[config.mk]
export PLATFORM = ihp-sg13g2
export DESIGN_NAME = uart_rx_wr_flat
export DESIGN_NICKNAME = d
export VERILOG_FILES = /design/src/rtl/uart_rx_wr_if.sv /design/src/rtl/uart_rx_wr.sv /design/src/flat_wrapper.sv
export SDC_FILE = /design/constraint.sdc
export NUM_CORES = 1
export LEC_CHECK = 0
export ABC_AREA = 1
export CORE_MARGIN = 25
export CORE_UTILIZATION = 30
export DETAILED_ROUTE_END_ITERATION = 12
export DONT_BUFFER_PORTS = 1
export GPL_TIMING_DRIVEN = 0
export PLACE_DENSITY = 0.51
export REMOVE_ABC_BUFFERS = 1
export SLEW_MARGIN = 5
export SYNTH_ARGS = -nofsm -noshare
export SYNTH_HDL_FRONTEND = slang
export SYNTH_SLANG_ARGS = --single-unit
[constraint.sdc]
create_clock -name wclk -period 1.9 [get_ports wclk]
set_clock_uncertainty 0.15 [all_clocks]
set_input_delay 0.285 -clock wclk [delete_from_list [all_inputs] [get_ports wclk]]
set_output_delay 0.285 -clock wclk [all_outputs]
set_load 0.02 [all_outputs]
[src/rtl/uart_rx_wr_if.sv]
// FIFO write-port bundle between the serial receiver and the async FIFO.
// The receiver drives wren/wdata and observes wfull.
interface uart_rx_wr_if #(
    parameter int dsize = 8
);
    logic             wren;
    logic [dsize-1:0] wdata;
    logic             wfull;

    modport master (output wren, output wdata, input wfull);
    modport slave  (input wren, input wdata, output wfull);
endinterface

[src/rtl/uart_rx_wr.sv]
// 8N1 serial receiver feeding the async FIFO write port through a
// one-entry hold buffer, with framing-error and overrun pulses.
module uart_rx_wr #(
    parameter int dsize    = 8,
    parameter int baud_div = 16
) (
    input  logic         wclk,
    input  logic         wrstn,
    input  logic         rxd,
    uart_rx_wr_if.master wr,
    output logic         frame_err,
    output logic         overrun,
    output logic         busy
);
    localparam int cw = $clog2(baud_div);
    localparam int iw = $clog2(dsize + 1);
    localparam logic [cw-1:0] half_m1  = cw'(baud_div / 2 - 1);
    localparam logic [cw-1:0] full_m1  = cw'(baud_div - 1);
    localparam logic [iw-1:0] last_idx = iw'(dsize - 1);

    localparam logic [1:0] IDLE  = 2'd0;
    localparam logic [1:0] START = 2'd1;
    localparam logic [1:0] DATA  = 2'd2;
    localparam logic [1:0] STOP  = 2'd3;

    logic             rxd_m;
    logic             rxd_s;
    logic [1:0]       state;
    logic [cw-1:0]    cnt;
    logic [iw-1:0]    idx;
    logic [dsize-1:0] shreg;
    logic [dsize-1:0] hold_data;
    logic             hold_vld;
    logic             take;
    logic             stop_ok;

    // Idle-high synchronizer: a reset never looks like a start bit
    always_ff @(posedge wclk or negedge wrstn) begin
        if (!wrstn) begin
            rxd_m <= 1'b1;
            rxd_s <= 1'b1;
        end else begin
            rxd_m <= rxd;
            rxd_s <= rxd_m;
        end
    end

    always_ff @(posedge wclk or negedge wrstn) begin
        if (!wrstn) begin
            state     <= IDLE;
            cnt       <= '0;
            idx       <= '0;
            shreg     <= '0;
            frame_err <= 1'b0;
        end else begin
            frame_err <= 1'b0;
            if (cnt != '0)
                cnt <= cnt - cw'(1);
            case (state)
                IDLE: begin
                    if (!rxd_s) begin
                        cnt   <= half_m1;
                        state <= START;
                    end
                end
                START: begin
                    if (cnt == '0) begin
                        if (rxd_s) begin
                            state <= IDLE;
                        end else begin
                            cnt   <= full_m1;
                            idx   <= '0;
                            state <= DATA;
                        end
                    end
                end
                DATA: begin
                    if (cnt == '0) begin
                        shreg <= {rxd_s, shreg[dsize-1:1]};
                        idx   <= idx + iw'(1);
                        cnt   <= full_m1;
                        if (idx == last_idx)
                            state <= STOP;
                    end
                end
                STOP: begin
                    if (cnt == '0) begin
                        state <= IDLE;
                        if (!rxd_s)
                            frame_err <= 1'b1;
                    end
                end
                default: state <= IDLE;
            endcase
        end
    end

    assign stop_ok = (state == STOP) && (cnt == '0) && rxd_s;
    assign take    = hold_vld & ~wr.wfull;

    // A write and a new delivery on the same edge is a drain-and-refill
    always_ff @(posedge wclk or negedge wrstn) begin
        if (!wrstn) begin
            hold_data <= '0;
            hold_vld  <= 1'b0;
            overrun   <= 1'b0;
        end else begin
            overrun <= 1'b0;
            if (stop_ok && (!hold_vld || take)) begin
                hold_data <= shreg;
                hold_vld  <= 1'b1;
            end else begin
                if (take)
                    hold_vld <= 1'b0;
                if (stop_ok)
                    overrun <= 1'b1;
            end
        end
    end

    assign wr.wren  = take;
    assign wr.wdata = hold_data;
    assign busy     = (state != IDLE);
endmodule

[src/flat_wrapper.sv]
// flat-port wrapper written by rule: the top's interface ports become plain ports
module uart_rx_wr_flat 
#(
    parameter int dsize    = 8,
    parameter int baud_div = 16
)
  (wclk, wrstn, rxd, frame_err, overrun, busy, wr_wren, wr_wdata, wr_wfull);
  uart_rx_wr_if #(.dsize(dsize)) wr_i ();
  input  logic wclk;
  input  logic wrstn;
  input  logic rxd;
  output logic frame_err;
  output logic overrun;
  output logic busy;
  output wire logic [$bits(wr_i.wren)-1:0] wr_wren;
  output wire logic [$bits(wr_i.wdata)-1:0] wr_wdata;
  input wire logic [$bits(wr_i.wfull)-1:0] wr_wfull;
  assign wr_wren = wr_i.wren;
  assign wr_wdata = wr_i.wdata;
  assign wr_i.wfull = wr_wfull;
  uart_rx_wr #(.dsize(dsize), .baud_div(baud_div)) u_core (.wclk(wclk), .wrstn(wrstn), .rxd(rxd), .wr(wr_i), .frame_err(frame_err), .overrun(overrun), .busy(busy));
endmodule
==> metrics.csv <==
stage;metric;value;unit
clock_tree;CTS sink count;31;
final_layout;final core occ;33.0;%
clock_tree;later-pin clock latency in the skew report;0.22;ns
clock_tree;H-tree levels;3;
global_routing;total overflow reported by the global router;0;
clock_tree;Root Driver;buf_4;
detailed_routing;Total Routed Length;3.35;mm
floorplanning;Die Ht;140;um
detailed_routing;Via Count;861;
global_routing;GRT Util Overall;2.63;%
worst_setup_path;Startpoint Class;flop;
clock_tree;Post-CTS Setup Repair Bufs;0;
global_routing;maximum number of pins on one net before global-route repair;32;
pwr;P_leak;333;nW
final_layout;area delta synth->final;5.85;%
worst_setup_path;WS Path Type;reg2reg;
clock_tree;# hold bufs at CTS;1;
sta;Fin. Hold Viols;0;
sta;period utilization;81.0;%
logic_synthesis;synth warn;1;
final_layout;# diodes;0;
final_layout;Nets;150;
logic_synthesis;Area contributors post-synth;dfrbpq_1 (63%), nand2_1 (8.4%), mux2_2 (4.1%);
placed_design;hpwl dp;2.48;mm
detailed_routing;DR WL Metal4;29;um
global_routing;first-pass GRT wire length;5.43;mm
placed_design;pre-CTS setup slack;0.344;ns
placed_design;I/O Buffers;0;
final_layout;final instance area;2560;um2
logic_synthesis;syn_area_per_cell;18.2;um2
global_routing;initial antenna violation count;0;
pwr;Peak supply drop;0.00420;V
pwr;power density cells;605;nW/um2
detailed_routing;Metal2 Routed Length;1.64;mm
final_layout;commonest non-fill, non-tap cell in the layout;dfrbpq_1;
worst_setup_path;CP arrival;1.49;ns
logic_synthesis;Synth top area share;62.7;%
floorplanning;num rows;23;
worst_setup_path;worst endpoint required time;1.85;ns
sta;worst-margin pin slew;0.268;ns
sta;# setup viols final;0;
floorplanning;# IOs;16;
sta;Slew headroom;89.3;%
clock_tree;Post-CTS Resized;0;
detailed_routing;Iter 0 DRT Violations;31;
logic_synthesis;Yosys cell types;19;
detailed_routing;routed wl Metal3;1.67;mm
placed_design;dpl cell area;2410;um2
sta;final worst path period need;1.54;ns
sta;worst hold slack;0.0150;ns
logic_synthesis;sequential area share after synthesis;62.7;%
logic_synthesis;post-synthesis register bit count;31;
sta;TNS Setup;0;ns
worst_setup_path;crit end category;flop;
worst_setup_path;crit-path max FO;8;
clock_tree;CTS tree;done;
sta;RSZ-0062 raised after global routing;false;
pwr;Final Power;1.55;mW
global_routing;vias in the first global route;914;
sta;Max Freq;0.650;GHz
detailed_routing;DRT Pass-1 Iters;4;
hold_path;Hold Crit Class;in2async;
floorplanning;tap cells;0;
sta;final worst slack;0.361;ns
sta;fin. max-slew vios;0;
final_layout;most frequent cells in the layout;dfrbpq_1 (31), nand2_1 (28), inv_1 (18);
final_layout;final cell count without fillers;145;
clock_tree;Clock Path Buffers;2;
job;maxcap violations;0;
logic_synthesis;Post-Syn Area;2420;um2
outcome;outcome;completed;
detailed_routing;DRC viols;0;
floorplanning;die area;19500;um2
floorplanning;initial core utilization;31.2;%
detailed_routing;wire length per cell;23.1;um
worst_setup_path;R2R setup slack;0.36;ns
placed_design;GPL Wtd Cong;0.504;
clock_tree;number of buffers created by CTS;9;
detailed_routing;antenna viol nets, final;0;
detailed_routing;vias per std cell;5.94;
floorplanning;Core Region;7760;um2
logic_synthesis;Mapped Cells;133;
logic_synthesis;top cell type by total area after synthesis;dfrbpq_1;
final_layout;share of layout cells above drive strength 1;11.7;%
placed_design;dpl cells;134;
clock_tree;Clock transition at path regs;0.04;ns
sta;max-fanout violation count;0;
floorplanning;Die X;140;um
-- routing by layer --
layer | part of all wire [%] | vias to the layer above | global-route usage [%]
Metal1 | - | 482 | -
Metal2 | 49 | 373 | 6.00
Metal3 | 50 | 6 | 4.66
Metal4 | 0.87 | 0 | 0
Metal5 | 0 | - | 0
-- synthesized netlist by cell type, drive strengths merged --
master and number:
a21o 1, nand4 8, nor3 1, buf 5, nand3 6, dfrbpq 31, inv 17, mux2 5
xnor2 1, xor2 1, and2 1, o21ai 10, nor2 10, nand2 28, a21oi 7, nor2b 1
-- power breakdown --
part | switching [mW] | total, mW | internal [mW]
registers | 0.0433 | 1.06 | 1.02
logic | 0.107 | 0.172 | 0.0650
clock network | 0.145 | 0.319 | 0.174
total | 0.295 | 1.55 | 1.26
-- state kept, by name, indices dropped and copies added, names as in the netlist --
signal            cells
u_core.frame_err      1
u_core.rxd_s          1
u_core.wr.wdata       8
u_core.idx            4
u_core.hold_vld       1
u_core.state          2
u_core.shreg          8
u_core.cnt            4
u_core.rxd_m          1
u_core.overrun        1
-- logic make-up (layout without fill, tap and decap cells) --
family                    count (synthesis)  in the layout  synth area share, %
xor gates and xnor gates                  2              2                 1.20
muxes                                     5              5                 4.12
DFF                                      31             31                 62.7
AOI/OAI and AO/OA                        18             18                 6.90
and+or+nand+nor                          55             55                 19.0
buffers and inverters                    22             34                 6.07
-- final timing paths --
kind                               start                  to  cells past startpoint
setup reg to reg           u_core.cnt[0]  u_core.wr.wdata[5]                      7
hold reg to reg             u_core.rxd_m        u_core.rxd_s                      0
setup / recovery           u_core.cnt[0]  u_core.wr.wdata[5]                      7
max in group asynchronous          wrstn     u_core.shreg[1]                      0
hold / removal                     wrstn       u_core.cnt[1]                      0
min in group wclk           u_core.rxd_m        u_core.rxd_s                      0
-- final cells by class --
class | instances | area, um2
Clock buffer | 9 | 131
Fill cell | 516 | 5200
Inverter | 17 | 92.5
Clock inverter | 1 | 5.44
Timing Repair Buffer | 7 | 59.9
Sequential cell | 31 | 1520
Multi-Input combinational cell | 80 | 755
-- worst max-delay path, cell delays in order (launching register included) --
cell and delay (ns):
dfrbpq_1 0.20, nor2_2 0.08, nand3_1 0.22, nor3_2 0.18, buf_1 0.19, nand3_1 0.27
nand2_1 0.08, nand2_1 0.05
No activity file was read; power rests on OpenSTA's default activity.
